==> config.mk <==
export PLATFORM = asap7
export DESIGN_NAME = io_input_device
export DESIGN_NICKNAME = d
export VERILOG_FILES = /design/src/rtl/io_input_device.sv
export SDC_FILE = /design/constraint.sdc
export NUM_CORES = 1
export LEC_CHECK = 0
export ABC_AREA = 0
export BUFFER_PORTS_ARGS = -buffer_cell BUFx4_ASAP7_75t_R
export CORE_MARGIN = 2
export CORE_UTILIZATION = 46
export CORNER = BC
export DETAILED_ROUTE_END_ITERATION = 10
export PLACE_DENSITY = 0.83
export SYNTH_ARGS = -nofsm -noshare
export SYNTH_HDL_FRONTEND = slang
export SYNTH_SLANG_ARGS = --single-unit
==> constraint.sdc <==
# times in ps, capacitances in fF
create_clock -name clk -period 270 [get_ports clk]
set_input_delay 27 -clock clk [delete_from_list [all_inputs] [get_ports clk]]
set_output_delay 27 -clock clk [all_outputs]
set_load 3 [all_outputs]
==> src/rtl/io_input_device.sv <==
// Memory-mapped pushbutton/switch input device: synchronizes and debounces KEY and SW,
// exposes DATA/CTRL registers per group and a level interrupt.
module io_input_device #(
  parameter int unsigned      DBITS           = 32,
  parameter int unsigned      DEBOUNCE_CYCLES = 500000,
  parameter logic [DBITS-1:0] KDATA_ADDR      = DBITS'(32'hF0000010),
  parameter logic [DBITS-1:0] KCTRL_ADDR      = DBITS'(32'hF0000110),
  parameter logic [DBITS-1:0] SDATA_ADDR      = DBITS'(32'hF0000014),
  parameter logic [DBITS-1:0] SCTRL_ADDR      = DBITS'(32'hF0000114)
) (
  input  logic             clk,
  input  logic             reset,
  input  logic [DBITS-1:0] addr,
  input  logic             isLoad,
  input  logic             isStore,
  input  logic [DBITS-1:0] wrData,
  input  logic [3:0]       KEY,
  input  logic [9:0]       SW,
  output logic [DBITS-1:0] rdData,
  output logic             rdValid,
  output logic             irq
);

  localparam int unsigned     CNT_W   = $clog2(DEBOUNCE_CYCLES + 1);
  localparam logic [CNT_W-1:0] CNT_MAX = CNT_W'(DEBOUNCE_CYCLES);

  logic [3:0]       key_meta_q, key_sync_q, key_cand_q, key_cand_d, key_deb_q, key_deb_d;
  logic [9:0]       sw_meta_q, sw_sync_q, sw_cand_q, sw_cand_d, sw_deb_q, sw_deb_d;
  logic [CNT_W-1:0] key_cnt_q, key_cnt_d, sw_cnt_q, sw_cnt_d;
  logic             key_evt_c, sw_evt_c;

  logic             key_rdy_q, key_rdy_d, key_ovr_q, key_ovr_d, key_ie_q, key_ie_d;
  logic             sw_rdy_q, sw_rdy_d, sw_ovr_q, sw_ovr_d, sw_ie_q, sw_ie_d;
  logic [DBITS-1:0] rd_data_q, rd_data_d;
  logic             rd_valid_q, rd_valid_d, irq_q, irq_d;

  logic             ld_c, rd_hit_c, kdata_rd_c, sdata_rd_c, kctrl_wr_c, sctrl_wr_c;
  logic [DBITS-1:0] rd_val_c;
  logic [3:0]       key_pressed_c;
  logic             unused_wrdata_c;

  assign unused_wrdata_c = ^{wrData[DBITS-1:9], wrData[7:2], wrData[0]};

  // KEY debouncer: an event fires on the edge the stable count reaches its limit
  always_comb begin
    key_cand_d = key_cand_q;
    key_cnt_d  = key_cnt_q;
    key_evt_c  = 1'b0;
    if (key_sync_q != key_cand_q) begin
      key_cand_d = key_sync_q;
      key_cnt_d  = '0;
    end else begin
      if (key_cnt_q != CNT_MAX) key_cnt_d = key_cnt_q + CNT_W'(1);
      key_evt_c = (key_cnt_d == CNT_MAX) && (key_cand_q != key_deb_q);
    end
    key_deb_d = key_evt_c ? key_cand_q : key_deb_q;
  end

  // SW debouncer
  always_comb begin
    sw_cand_d = sw_cand_q;
    sw_cnt_d  = sw_cnt_q;
    sw_evt_c  = 1'b0;
    if (sw_sync_q != sw_cand_q) begin
      sw_cand_d = sw_sync_q;
      sw_cnt_d  = '0;
    end else begin
      if (sw_cnt_q != CNT_MAX) sw_cnt_d = sw_cnt_q + CNT_W'(1);
      sw_evt_c = (sw_cnt_d == CNT_MAX) && (sw_cand_q != sw_deb_q);
    end
    sw_deb_d = sw_evt_c ? sw_cand_q : sw_deb_q;
  end

  // Bus decode and read mux; a simultaneous store suppresses the load entirely
  always_comb begin
    ld_c          = isLoad & ~isStore;
    key_pressed_c = ~key_deb_q;
    rd_hit_c      = 1'b1;
    rd_val_c      = '0;
    if (addr == KDATA_ADDR) begin
      rd_val_c = DBITS'(key_pressed_c);
    end else if (addr == KCTRL_ADDR) begin
      rd_val_c = DBITS'({key_ie_q, 6'b0, key_ovr_q, key_rdy_q});
    end else if (addr == SDATA_ADDR) begin
      rd_val_c = DBITS'(sw_deb_q);
    end else if (addr == SCTRL_ADDR) begin
      rd_val_c = DBITS'({sw_ie_q, 6'b0, sw_ovr_q, sw_rdy_q});
    end else begin
      rd_hit_c = 1'b0;
    end
    kdata_rd_c = ld_c & (addr == KDATA_ADDR);
    sdata_rd_c = ld_c & (addr == SDATA_ADDR);
    kctrl_wr_c = isStore & (addr == KCTRL_ADDR);
    sctrl_wr_c = isStore & (addr == SCTRL_ADDR);
    rd_valid_d = ld_c & rd_hit_c;
    rd_data_d  = rd_valid_d ? rd_val_c : '0;
  end

  // Status/control; an event always wins over a same-edge read clear or overrun clear
  always_comb begin
    key_rdy_d = key_evt_c | (key_rdy_q & ~kdata_rd_c);
    key_ovr_d = key_ovr_q;
    if (kctrl_wr_c && !wrData[1]) key_ovr_d = 1'b0;
    if (key_evt_c && key_rdy_q && !kdata_rd_c) key_ovr_d = 1'b1;
    key_ie_d  = kctrl_wr_c ? wrData[8] : key_ie_q;

    sw_rdy_d  = sw_evt_c | (sw_rdy_q & ~sdata_rd_c);
    sw_ovr_d  = sw_ovr_q;
    if (sctrl_wr_c && !wrData[1]) sw_ovr_d = 1'b0;
    if (sw_evt_c && sw_rdy_q && !sdata_rd_c) sw_ovr_d = 1'b1;
    sw_ie_d   = sctrl_wr_c ? wrData[8] : sw_ie_q;

    irq_d     = (key_ie_d & key_rdy_d) | (sw_ie_d & sw_rdy_d);
  end

  always_ff @(posedge clk or negedge reset) begin
    if (!reset) begin
      key_meta_q <= 4'hF;
      key_sync_q <= 4'hF;
      key_cand_q <= 4'hF;
      key_deb_q  <= 4'hF;
      key_cnt_q  <= '0;
      sw_meta_q  <= '0;
      sw_sync_q  <= '0;
      sw_cand_q  <= '0;
      sw_deb_q   <= '0;
      sw_cnt_q   <= '0;
      key_rdy_q  <= 1'b0;
      key_ovr_q  <= 1'b0;
      key_ie_q   <= 1'b0;
      sw_rdy_q   <= 1'b0;
      sw_ovr_q   <= 1'b0;
      sw_ie_q    <= 1'b0;
      rd_data_q  <= '0;
      rd_valid_q <= 1'b0;
      irq_q      <= 1'b0;
    end else begin
      key_meta_q <= KEY;
      key_sync_q <= key_meta_q;
      key_cand_q <= key_cand_d;
      key_deb_q  <= key_deb_d;
      key_cnt_q  <= key_cnt_d;
      sw_meta_q  <= SW;
      sw_sync_q  <= sw_meta_q;
      sw_cand_q  <= sw_cand_d;
      sw_deb_q   <= sw_deb_d;
      sw_cnt_q   <= sw_cnt_d;
      key_rdy_q  <= key_rdy_d;
      key_ovr_q  <= key_ovr_d;
      key_ie_q   <= key_ie_d;
      sw_rdy_q   <= sw_rdy_d;
      sw_ovr_q   <= sw_ovr_d;
      sw_ie_q    <= sw_ie_d;
      rd_data_q  <= rd_data_d;
      rd_valid_q <= rd_valid_d;
      irq_q      <= irq_d;
    end
  end

  assign rdData  = rd_data_q;
  assign rdValid = rd_valid_q;
  assign irq     = irq_q;

endmodule

# Yosys cells after proc, flatten, opt, wreduce, memory -nomap -nowiden
# Index checks and enable logic that the tools add are counted.
classes:
  div: 0
  n_mux: 23
  addsub: 2
  n_bitwise: 17
  n_shift: 0
  n_mul: 0
  eq_ne: 12
  order_cmp: 0
  n_reduce_logical: 13
op_table:
  columns: ["operator", "count"]
  rows:
  - ["32-bit == test (second input constant)", 4]
  - ["19-bit 2-to-1 mux", 6]
  - ["19-bit by 1-bit adder with 19-bit output (second input constant)", 2]
  - ["19-bit == test (second input constant)", 2]
  - ["19-bit inequality test (second input constant)", 2]
  - ["32-bit 2-to-1 mux", 1]
  - ["10-bit 2-to-1 mux", 3]
  - ["10-bit inequality test", 2]
  - ["1-bit 2-to-1 mux", 12]
  - ["1-bit bitwise AND", 10]
  - ["9-bit 2-to-1 mux", 1]
  - ["1-bit logical AND", 8]
  - ["4-bit inequality test", 2]
  - ["4-bit NOT", 1]
  - ["2-bit nonzero test", 2]
  - ["1-bit logical NOT", 3]
  - ["1-bit NOT", 3]
  - ["1-bit bitwise OR", 3]
word_totals:
  wordCells: 86
  output_inout_bits: 34
  n_memories: 0
  regBits: 134
  latchBits: 0
  ram_bits: 0
  mem_bits_ro: 0
  inputBits: 82

# Logic depth before layout (Yosys ltp)
# Gate-level depths: netlist of the first run.
depth:
  word_depth: 9
  depth_mapped: 11
  depth_no_buf: 7

# Least setup slack after synthesis of the first run
# Ideal clock, no wire load.
synth_timing:
  kind: "register to register"
  start: "register key_cnt_q[0]"
  end: "register key_deb_q[0]"
  path_stages_with_launch: 9
  t_required_ps: 254.8
  arrival_time_ps: 280.5
  setup_ps: 15.2
  path_buffers: 1
  path_slack_ps: -25.7
  path_cell_list: "DFFASRHQNx1 OR5x1 BUFx3 OR4x2 OR4x2 XNOR2x1 OR5x2 AND2x2 AOI21x1"
synth_between:
  elab_chain_cells: 6
  elab_cells_between_ends: 7
  classes_between: "add/sub: 1; eq/ne: 2; mux: 3; reduce/logical: 1"
synth_rtl:
  columns: ["element", "line", "text"]
  rows:
  - ["start, declared", "29", "logic [CNT_W-1:0] key_cnt_q, key_cnt_d, sw_cnt_q, sw_cnt_d;"]
  - ["start signal, assigned", "142", "key_cnt_q <= key_cnt_d;"]
  - ["19-bit by 1-bit adder with 19-bit output / 19-bit inequality test (equally long branches)", "53", "if (key_cnt_q != CNT_MAX) key_cnt_d = key_cnt_q + CNT_W'(1);"]
  - ["19-bit 2-to-1 mux (*)", "53", null]
  - ["19-bit 2-to-1 mux (*)", "49", "if (key_sync_q != key_cand_q) begin"]
  - ["19-bit == test (*)", "54", "key_evt_c = (key_cnt_d == CNT_MAX) && (key_cand_q != key_deb_q);"]
  - ["1-bit logical AND (*)", "54", null]
  - ["1-bit 2-to-1 mux (*)", "49", null]
  - ["end signal, assigned", "141", "key_deb_q <= key_deb_d;"]
  - ["end, declared", "27", "logic [3:0] key_meta_q, key_sync_q, key_cand_q, key_cand_d, key_deb_q, key_deb_d;"]
# Mark *: on every way between the ends. The rest lies on a longest branch, timed or not. The select of a mux whose other input is x is not followed.
# A chain may end at the register's enable or synchronous reset.

# Worst setup path in the final report of the first run
layout_timing:
  start: "register key_cnt_q[1]"
  end: "register key_deb_q[1]"
# Same word-level chain as after synthesis.

==> results of run 1 <==
==> cell type report <==
cell class,instances,area share [%]
repair buffers,144,13.1
well taps,94,2.78
inverters,79,3.50
flip-flops and latches,112,43.0
clock buffers,9,0.931
clock inverters,7,0.901
tie cells,134,5.94
multi-input cells,264,29.8
==> power by group through the flow <==
stage | Clock [mW] | Combinational, mW | Sequential, mW
6_report | 0.319 | 0.115 | 0.423
3_3_place_gp | 0 | 0.0982 | 0.436
3_5_place_dp | 0 | 0.0996 | 0.436
2_1_floorplan | 0 | 0.0636 | 0.435
5_1_grt | 0.340 | 0.121 | 0.424
4_1_cts | 0.323 | 0.113 | 0.423
==> synthesized netlist by cell type (all sizes together), types with 6 or more instances <==
library cell,count,share of area [%]
AND2,24,2.7
AND3,25,2.8
AND4,8,1.0
AO21,9,1.0
AOI21,6,0.90
BUF,35,3.3
DFFASRHQN,112,54
INV,79,4.4
NAND2,31,3.6
NOR2,11,1.2
NOR3,6,1.2
OA21,16,2.1
OAI21,12,1.8
OR2,10,1.1
OR3,15,1.9
OR4,24,3.2
OR5,8,1.2
XNOR2,33,6.8
XOR2,11,2.3
==> cells in the final DEF (no fill, tap or decap), types with 2 or more instances in the layout <==
cell type / instances
AND2x2: 24
AND3x1: 25
AND4x1: 8
AO21x1: 9
AO221x1: 3
AOI21x1: 6
BUFx2: 44
BUFx3: 36
BUFx4: 72
DFFASRHQNx1: 112
INVx1: 79
INVx4: 3
INVx5: 2
NAND2x1: 30
NAND3x1: 4
NOR2x1: 11
NOR3x1: 6
OA211x2: 2
OA21x2: 16
OA31x2: 2
OAI21x1: 12
OAI22x1: 2
OR2x2: 10
OR3x1: 12
OR3x4: 3
OR4x1: 21
OR4x2: 3
OR5x1: 7
TIEHIx1: 112
TIELOx1: 22
XNOR2x2: 32
XOR2x2: 11
==> state kept, by name, summed over array words and instances, names as in the netlist, 4 cells and up <==
name        count
sw_cand_q      10
key_sync_q      4
key_cand_q      4
key_deb_q       4
sw_meta_q      10
key_meta_q      4
sw_cnt_q       19
rdData         10
sw_sync_q      10
sw_deb_q       10
key_cnt_q      19
==> cells by family after synthesis <==
| family | share of synthesized area [%] |
|---|---|
| compound gates | 7.92 |
| buf+inv | 7.72 |
| simple gates | 20.8 |
| xor+xnor | 9.06 |
| flops | 54.4 |
| other cells | 0.112 |
==> routing by layer <==
metal | GRT usage (%) | vias up | part of all wire [%]
M2 | 13.3 | 2805 | 37
M3 | 12.5 | 285 | 51
M7 | 0 | - | 0
M6 | 0 | 0 | 0
M1 | - | 1939 | -
M4 | 1.42 | 42 | 8.9
M5 | 2.31 | 0 | 3.7
==> through the flow <==
step	hold WS (ps)	std cells	power [mW]	setup slack (ps)
5_1_grt	0.701	843	0.886	-7.44
3_3_place_gp	30.9	775	0.534	5.12
6_report	2.37	843	0.857	-1.66
2_1_floorplan	1.21	624	0.499	-13.4
3_5_place_dp	31.1	775	0.536	2.67
4_1_cts	0.139	835	0.859	0.740
==> worst max-delay path by stage <==
stage / from / end / slack, ps / cells after the start
after floorplan: key_cnt_q[0]$_DFF_PN0_ / key_cnt_q[18]$_DFF_PN0_ / -13 / 8
after global placement: key_cnt_q[1]$_DFF_PN0_ / key_deb_q[0]$_DFFE_PN1P_ / 5 / 7
after detailed placement: key_cnt_q[1]$_DFF_PN0_ / key_deb_q[1]$_DFFE_PN1P_ / 3 / 7
after CTS: key_cnt_q[1]$_DFF_PN0_ / key_deb_q[1]$_DFFE_PN1P_ / 0.7 / 7
after global routing: key_cnt_q[1]$_DFF_PN0_ / key_deb_q[2]$_DFFE_PN1P_ / -7 / 8
final: key_cnt_q[1]$_DFF_PN0_ / key_deb_q[1]$_DFFE_PN1P_ / -2 / 8
==> critical path, delay by kind of cell (launching register included) <==
family / cells / cell delay [ps]
xor+xnor: 1 / 26
flops: 1 / 45
simple gates: 5 / 155
buf+inv: 1 / 20
compound gates: 1 / 9
==> repair_timing <==
item | CTS | global route
endpoints found under the setup margin | 5 | 7
setup buffers | 2 | 6
endpoints found under the hold margin | 43 | 2
gates resized for setup | 0 | 0
hold buffers | 42 | 2
==> flow_summary.toml, run 1 <==
[final_layout]
diodes = 0
regArea_um2 = 42.5
fillers = 728
area_growth_pct = 26.5
multi_input_area_um2 = 29.5
post-route-util_pct = 60.0
final_area_um2 = 98.7
layout-drive-gt1-share_pct = 35.5
fin_nets = 826

[power_and_ir_drop]
seqPwrFrac_pct = 49.3
power.density_mw_per_mm2 = 8680
vdd_drop_max_v = 0.00365
p_leak_nw = 50.1
power.net_switching_mw = 0.286
pwr-share-comb_pct = 13.4
p_int_mw = 0.571
p_clk_share_pct = 37.2
p_sw_share_pct = 33.3

[setup_path]
max_stage_delay_ps = 47
reg2reg_to = "key_deb_q[1]$_DFFE_PN1P_"
critPathCaptureType = "flop"
start_kind = "flop"
reg2reg_slack_ps = -2
worstPathArrival_ps = 309
slowest_stage = "OR5x2"
worstPathRequired_ps = 307
r2r_cells = 8
critical_path_class = "reg -> reg"
worstReg2RegStart = "key_cnt_q[1]$_DFF_PN0_"
crit_chain = "OR5x1, BUFx3, OR4x2, XOR2x2, NAND2x1, OR5x2, AND2x2, AOI21x1"
critical_path.max_fanout = 6

[synth]
synth_area_per_cell_um2 = 0.159
synth.distinct_cells = 34
ys_seq_elements = 112
ys.flop_type = "DFFASRHQNx1"
netlist_area_um2 = 78.0
synth_cells = 492
async_flop_share_pct = 100
synth.yosys.warnings = 1
ys_seq_area_share_pct = 54.4

[detailed_routing]
first_pass_iters = 4
first_iter_violations = 64
vias_per_cell = 6.02
postRouteAntennaNets = 0
wirelength_um = 1420
drc_errors = 0
drt-m2-wl_um = 520
wl_m4_um = 127
vias = 5071
wl_per_cell_um = 1.68
wl_m3_um = 717

[die]
num_rows = 47
io_pins = 116
die_w_um = 17.0
die_y_um = 17.0
coreArea_um2 = 164
die_area_um2 = 290
initial_utilization_pct = 47.4

[clock_network]
clk_latency_ps = 51
numCtsBuffers = 9
clockBufferDepth = 2
clk_pin_slew_ps = 24
cts_tree = "built"
clock-sinks = 112
root_buffer = "BUFx4"
htree_num_levels = 3

[sta]
clock_skew_ps = 4.00
period_needed_ps = 272
max-slew-margin-rel_pct = 57.8
fin_ws_ps = -1.66
finalCritPeriodShare_pct = 101
hold_violations = 0
setup_violations = 2
fmax_ghz = 3.68
finalSetupTns_ps = -2.11
rsz0062_at_grt = "yes"
maxSlewViolCount = 0
worst_pin_slew_ps = 135

[worst_hold_path]
min_from = "SW[1]"
hold_class = "in -> reg"
holdPathEnd = "sw_meta_q[1]$_DFF_PN0_"
min_delay_path_depth = 3

[placement]
placed_cell_area_um2 = 93.0
place.port_buffers = 63
dpl.hpwl_um = 1090
gp_congestion = 0.544

[run_status]
status = "finished with violations"
violations = "setup timing"

[grt]
grt_pass1_vias = 4851
grt_first_pass_wirelength_um = 2300
grt_max_degree = 59
track_usage_pct = 6.07
overflow = 0

[flow_run]
drv_cap = 0
Power figures use the tool's default switching activity.
==> run 2, diff against run 1 <==
--- a/config.mk
+++ b/config.mk
@@ -7,6 +7,7 @@
 export LEC_CHECK = 0
 export ABC_AREA = 0
 export BUFFER_PORTS_ARGS = -buffer_cell BUFx4_ASAP7_75t_R
+export CORE_ASPECT_RATIO = 0.9
 export CORE_MARGIN = 2
 export CORE_UTILIZATION = 46
 export CORNER = BC
==> run 2 against run 1 <==
Effect of this change: the flow still finishes with violations (setup timing); die area about the same; first-iteration DRC count grew to 2.6 times the previous value; total power increased by 2.6%; register-to-register slack is essentially flat; sequential cell count unchanged; clock skew grew 0.22 ps; final cell count rose by 0.12%; routed wire length increased by 2.2%; final area rose by 0.92%; global-route usage is 0.11 points lower.
==> flow_summary.toml, run 2 (synthesized netlist as in run 1, its figures left out) <==
[final_layout]
reg_top3 = "key_cnt_q x19, sw_cnt_q x19"
diodes = 0
instances_no_fill = 844
area_growth_pct = 27.7
fin_nets = 831
post-route-util_pct = 60.0
final_cell_mix = "DFFASRHQNx1 (112), TIEHIx1 (112), INVx1 (79)"
layout-drive-gt1-share_pct = 36.1
final_area_um2 = 99.6

[placement]
dpl.hpwl_um = 1100
place.port_buffers = 63
gp_congestion = 0.540
placed_cell_area_um2 = 93.5
place_ws_ps = -0.676
dp_cells = 777

[setup_path]
crit_chain = "OR5x1, OR4x2, OR4x2, XNOR2x1, OR5x2, AND2x2, AOI21x1"
slowest_stage = "DFFASRHQNx1"
worstPathRequired_ps = 308
critical_path.max_fanout = 6
worstPathArrival_ps = 311
cp_common_cell = "OR4x2"
path_delay_family = "simple AND/OR/NAND/NOR gates"
critical_path_class = "reg -> reg"
critPathCaptureType = "flop"
max_stage_delay_ps = 47
start_kind = "flop"
path_buf_inv = 0

[detailed_routing]
wirelength_um = 1450
vias_per_cell = 6.07
first_pass_iters = 3
wl_per_cell_um = 1.72
first_iter_violations = 168
vias = 5121
drc_errors = 0
postRouteAntennaNets = 0

[grt]
grt_pass1_vias = 4782
grt_max_degree = 63
track_usage_pct = 5.96
grt_first_pass_wirelength_um = 2300
overflow = 0

[power_and_ir_drop]
vdd_drop_max_v = 0.00309
p_leak_nw = 50.9
power.density_mw_per_mm2 = 8830
finalPower_mw = 0.880

[die]
die_w_um = 17.7
num_rows = 45
die_y_um = 16.4
io_pins = 116
initial_utilization_pct = 47.0
die_area_um2 = 290
coreArea_um2 = 166

[clock_network]
root_buffer = "BUFx4"
cts_tree = "built"
clk_latency_ps = 52
numCtsBuffers = 9
clk_pin_slew_ps = 24
clockBufferDepth = 2
htree_num_levels = 3
clock-sinks = 112

[sta]
finalSetupTns_ps = -15.6
rsz0062_at_grt = "yes"
fin_ws_ps = -3.09
clock_skew_ps = 4.22
setup_violations = 7
period_needed_ps = 273
worst_pin_slew_ps = 166
fmax_ghz = 3.66
maxSlewViolCount = 0
max-slew-margin-rel_pct = 48.1
finalCritPeriodShare_pct = 101
hold_violations = 0
hold_ws_ps = 4.53

[run_status]
status = "finished with violations"
violations = "setup timing"

[flow_run]
drv_cap = 0

[worst_hold_path]
hold_class = "in -> async"
-- run 2: cell count changes in the layout (fill, tap and decap cells not counted) --
cell and delta:
BUFx8 +1, NOR3x1 -1, NOR3x2 +1, INVx3 -1
INVx4 -3, BUFx2 +3, INVx5 +1, BUFx3 +1
CKINVDCx6p67 +1, BUFx6f +2
-- run 2: final timing paths --
path	start	end	slack, ps	cells after the start
setup / recovery	key_cnt_q[3]$_DFF_PN0_	key_deb_q[1]$_DFFE_PN1P_	-3	7
hold / removal	reset	sw_meta_q[5]$_DFF_PN0_	5	3
setup reg to reg	key_cnt_q[3]$_DFF_PN0_	key_deb_q[1]$_DFFE_PN1P_	-3	7
hold reg to reg	sw_meta_q[1]$_DFF_PN0_	sw_sync_q[1]$_DFF_PN0_	28	1
max in group asynchronous	reset	rdData[9]$_DFF_PN0_	163	4
min in group clk	wrData[1]	key_ovr_q$_DFFE_PN0P_	5	4
-- run 2: cell type report --
type | instances | area (µm²)
clock buffer | 11 | 1.17
clock inverter | 5 | 1.01
fill | 759 | 66.4
inverter | 79 | 3.46
multi-input combinational | 264 | 29.6
sequential | 112 | 42.5
tap | 90 | 2.62
tie | 134 | 5.86
timing repair buffer | 149 | 13.5
-- run 2: repair_timing --
item,in CTS,in global routing
endpoints found under the setup margin,6,14
setup buffers,4,1
endpoints found under the hold margin,34,18
pin swaps,1,0
hold buffers,31,15
resized for setup,0,1
-- run 2: worst reg2reg max path: stages, from the launching register on --
cell and delay, ps:
DFFASRHQNx1 47, OR5x1 42, OR4x2 37, OR4x2 39
XNOR2x1 21, OR5x2 44, AND2x2 22, AOI21x1 9
-- run 2: report_power, final --
group          internal, mW  switching (mW)
registers             0.413          0.0108
clock network         0.121           0.219
logic                0.0587          0.0574
total                 0.592           0.288
-- run 2: routing by layer --
layer	global-route usage, %	vias to the layer above	wire [µm]
M1	-	1948	-
M2	13.6	2818	556
M3	12.0	308	724
M4	1.87	47	110
M5	1.63	0	58
M6	0	0	0
M7	0	-	0
==> run 3, diff against run 2 <==
--- a/config.mk
+++ b/config.mk
@@ -5,14 +5,14 @@
 export SDC_FILE = /design/constraint.sdc
 export NUM_CORES = 1
 export LEC_CHECK = 0
-export ABC_AREA = 0
+export ABC_AREA = 1
 export BUFFER_PORTS_ARGS = -buffer_cell BUFx4_ASAP7_75t_R
 export CORE_ASPECT_RATIO = 0.9
 export CORE_MARGIN = 2
 export CORE_UTILIZATION = 46
 export CORNER = BC
 export DETAILED_ROUTE_END_ITERATION = 10
-export PLACE_DENSITY = 0.83
+export PLACE_DENSITY = 0.82
 export SYNTH_ARGS = -nofsm -noshare
 export SYNTH_HDL_FRONTEND = slang
 export SYNTH_SLANG_ARGS = --single-unit
==> run 3 against run 2 <==
Effect of this change: the flow now finishes without violations; sequential power is 0.9% lower; worst hold slack got worse by 0.97 ps; clock skew up 1.1 ps; synthesized area is 18% higher; total power grew 1.5%; routed wire length grew 2.4%; final area grew 11%; final cell count increased by 13%; first-iteration DRC count decreased by 27%; largest power group unchanged.
==> flow_summary.toml, run 3 <==
[setup_path]
critical_path_class = "reg -> reg"
crit_chain = "NOR2x2, NAND2x2, NOR2x2, NAND3x1, NOR2x1, XOR2x2, NOR2x1, NAND2x1, NOR3x2, BUFx3, NOR2x1, AOI21x1"
slowest_stage = "DFFASRHQNx1"
critPathCaptureType = "flop"
worstPathRequired_ps = 306
start_kind = "flop"
worstPathArrival_ps = 298
cp_common_cell = "NOR2x1"
max_stage_delay_ps = 56
critical_path.max_fanout = 10

[sta]
finalSetupTns_ps = 0
period_needed_ps = 262
hold_violations = 0
clock_skew_ps = 5.37
fmax_ghz = 3.82
rsz0062_at_grt = "no"
max-slew-margin-rel_pct = 66.3
finalCritPeriodShare_pct = 97.0
setup_violations = 0
fin_ws_ps = 8.05
worst_pin_slew_ps = 108
maxSlewViolCount = 0

[clock_network]
clk_latency_ps = 51
clk_pin_slew_ps = 24
clock-sinks = 112
root_buffer = "BUFx4"
clockBufferDepth = 2
cts_tree = "built"
numCtsBuffers = 9
htree_num_levels = 3

[power_and_ir_drop]
power.density_mw_per_mm2 = 8060
vdd_drop_max_v = 0.00378
p_leak_nw = 53.1

[grt]
grt_first_pass_wirelength_um = 2450
grt_pass1_vias = 5292
grt_max_degree = 59
track_usage_pct = 5.59
overflow = 0

[synth]
async_flop_share_pct = 100
synth_cells = 617
ys_seq_elements = 112
ys.flop_type = "DFFASRHQNx1"
ys_seq_area_share_pct = 46.2
netlist_area_um2 = 91.8
synthTopCellsByCount = "DFFASRHQNx1 (112), INVx1 (109), NOR2x1 (87)"
synth.distinct_cells = 36
synth_largest_area_cell = "DFFASRHQNx1"
synth.most_common_cell = "DFFASRHQNx1"
synth_top_area_share_pct = 46.2
synth_area_per_cell_um2 = 0.149
synth.yosys.warnings = 1
synth_area_leaders = "DFFASRHQNx1 (46%), NOR2x1 (8.3%), NAND2x1 (5.4%)"

[detailed_routing]
postRouteAntennaNets = 0
wl_m4_um = 92
drt-m2-wl_um = 555
wirelength_um = 1490
vias = 5493
first_pass_iters = 4
wl_per_cell_um = 1.56
wl_m3_um = 731
vias_per_cell = 5.76
first_iter_violations = 123
drc_errors = 0

[die]
die_area_um2 = 329
io_pins = 116
die_y_um = 17.4
die_w_um = 18.9
initial_utilization_pct = 46.9
coreArea_um2 = 196
num_rows = 49

[final_layout]
reg_top3 = "key_cnt_q x19, sw_cnt_q x19"
diodes = 0
area_growth_pct = 20.7
fin_nets = 934
layout-drive-gt1-share_pct = 28.6
fillers = 964
final_cell_mix = "DFFASRHQNx1 (112), TIEHIx1 (112), INVx1 (109)"

[flow_run]
drv_cap = 0

[placement]
place_ws_ps = 8.82
dpl.hpwl_um = 1210
place.port_buffers = 63
gp_congestion = 0.551

[worst_hold_path]
hold_class = "in -> reg"

[run_status]
status = "complete, no violations"
run 3: report_power, final:
part           switching (mW)  internal, mW  total (mW)
logic                  0.0617        0.0568       0.118
registers              0.0110         0.409       0.420
clock network           0.200         0.154       0.354
total                   0.273         0.620       0.893
run 3: routing by layer:
metal  up-vias  part of all wire, %  global-route usage [%]
M7           -                    0                       0
M6           0                    0                       0
M5           0                  7.1                    2.59
M4          98                  6.2                    1.34
M3         226                   49                    11.3
M2        2986                   37                    12.1
M1        2183                    -                       -
run 3: logic make-up after synthesis:
group / count (synthesis) / share of synthesized area [%]
other cells: 2 / 0.0953
buf+inv: 141 / 8.13
xor+xnor: 51 / 8.91
compound gates: 55 / 7.02
flops: 112 / 46.2
simple gates: 256 / 29.6
run 3: area by class of cell:
class,count,area [µm²],area share [%]
Timing Repair Buffer,121,11.0,9.96
Multi-Input combinational cell,362,41.9,37.8
Inverter,112,4.96,4.47
Clock inverter,3,0.262,0.237
Tap cell,98,2.86,2.58
Tie cell,134,5.86,5.29
Clock buffer,12,1.56,1.41
Sequential cell,112,42.5,38.3
run 3: final timing paths:
path                                   startpoint                  endpoint  slack (ps)  depth (start not counted)
setup / recovery            sw_cnt_q[0]$_DFF_PN0_   sw_deb_q[4]$_DFFE_PN0P_           8                         12
hold / removal                              SW[6]    sw_meta_q[6]$_DFF_PN0_           4                          3
setup reg to reg            sw_cnt_q[0]$_DFF_PN0_   sw_deb_q[4]$_DFFE_PN0P_           8                         12
hold reg to reg            sw_meta_q[7]$_DFF_PN0_    sw_sync_q[7]$_DFF_PN0_          29                          1
max in group asynchronous                   reset  sw_cand_q[2]$_DFFE_PN0P_         180                          3
min in group asynchronous                   reset    key_cnt_q[8]$_DFF_PN0_           4                          2
run 3: critical path, delay by kind of cell (launching register included):
family / cells / cell delay, ps
buf+inv: 1 / 25
compound gates: 1 / 10
simple gates: 9 / 127
xor+xnor: 1 / 25
flops: 1 / 56
run 3: per-stage QoR:
stage | instances | power [mW] | area (µm²) | util (%) | hold WS (ps)
global placement | 897 | 0.537 | 106 | 54.1 | 30.9
detailed placement | 897 | 0.538 | 106 | 54.1 | 31.5
finish | 954 | 0.893 | 111 | 56.6 | 3.56
CTS | 947 | 0.896 | 110 | 56.3 | 0.370
floorplan | 749 | 0.499 | 97.6 | - | 1.21
global route | 954 | 0.923 | 111 | 56.6 | -0.307
run 3: what timing repair did:
| action | CTS | global route |
|---|---|---|
| resized for setup | 0 | 1 |
| setup buffers | 0 | 2 |
| hold buffers | 35 | 5 |
| endpoints found under the setup margin | 0 | 10 |
| hold endpoints to repair | 55 | 5 |
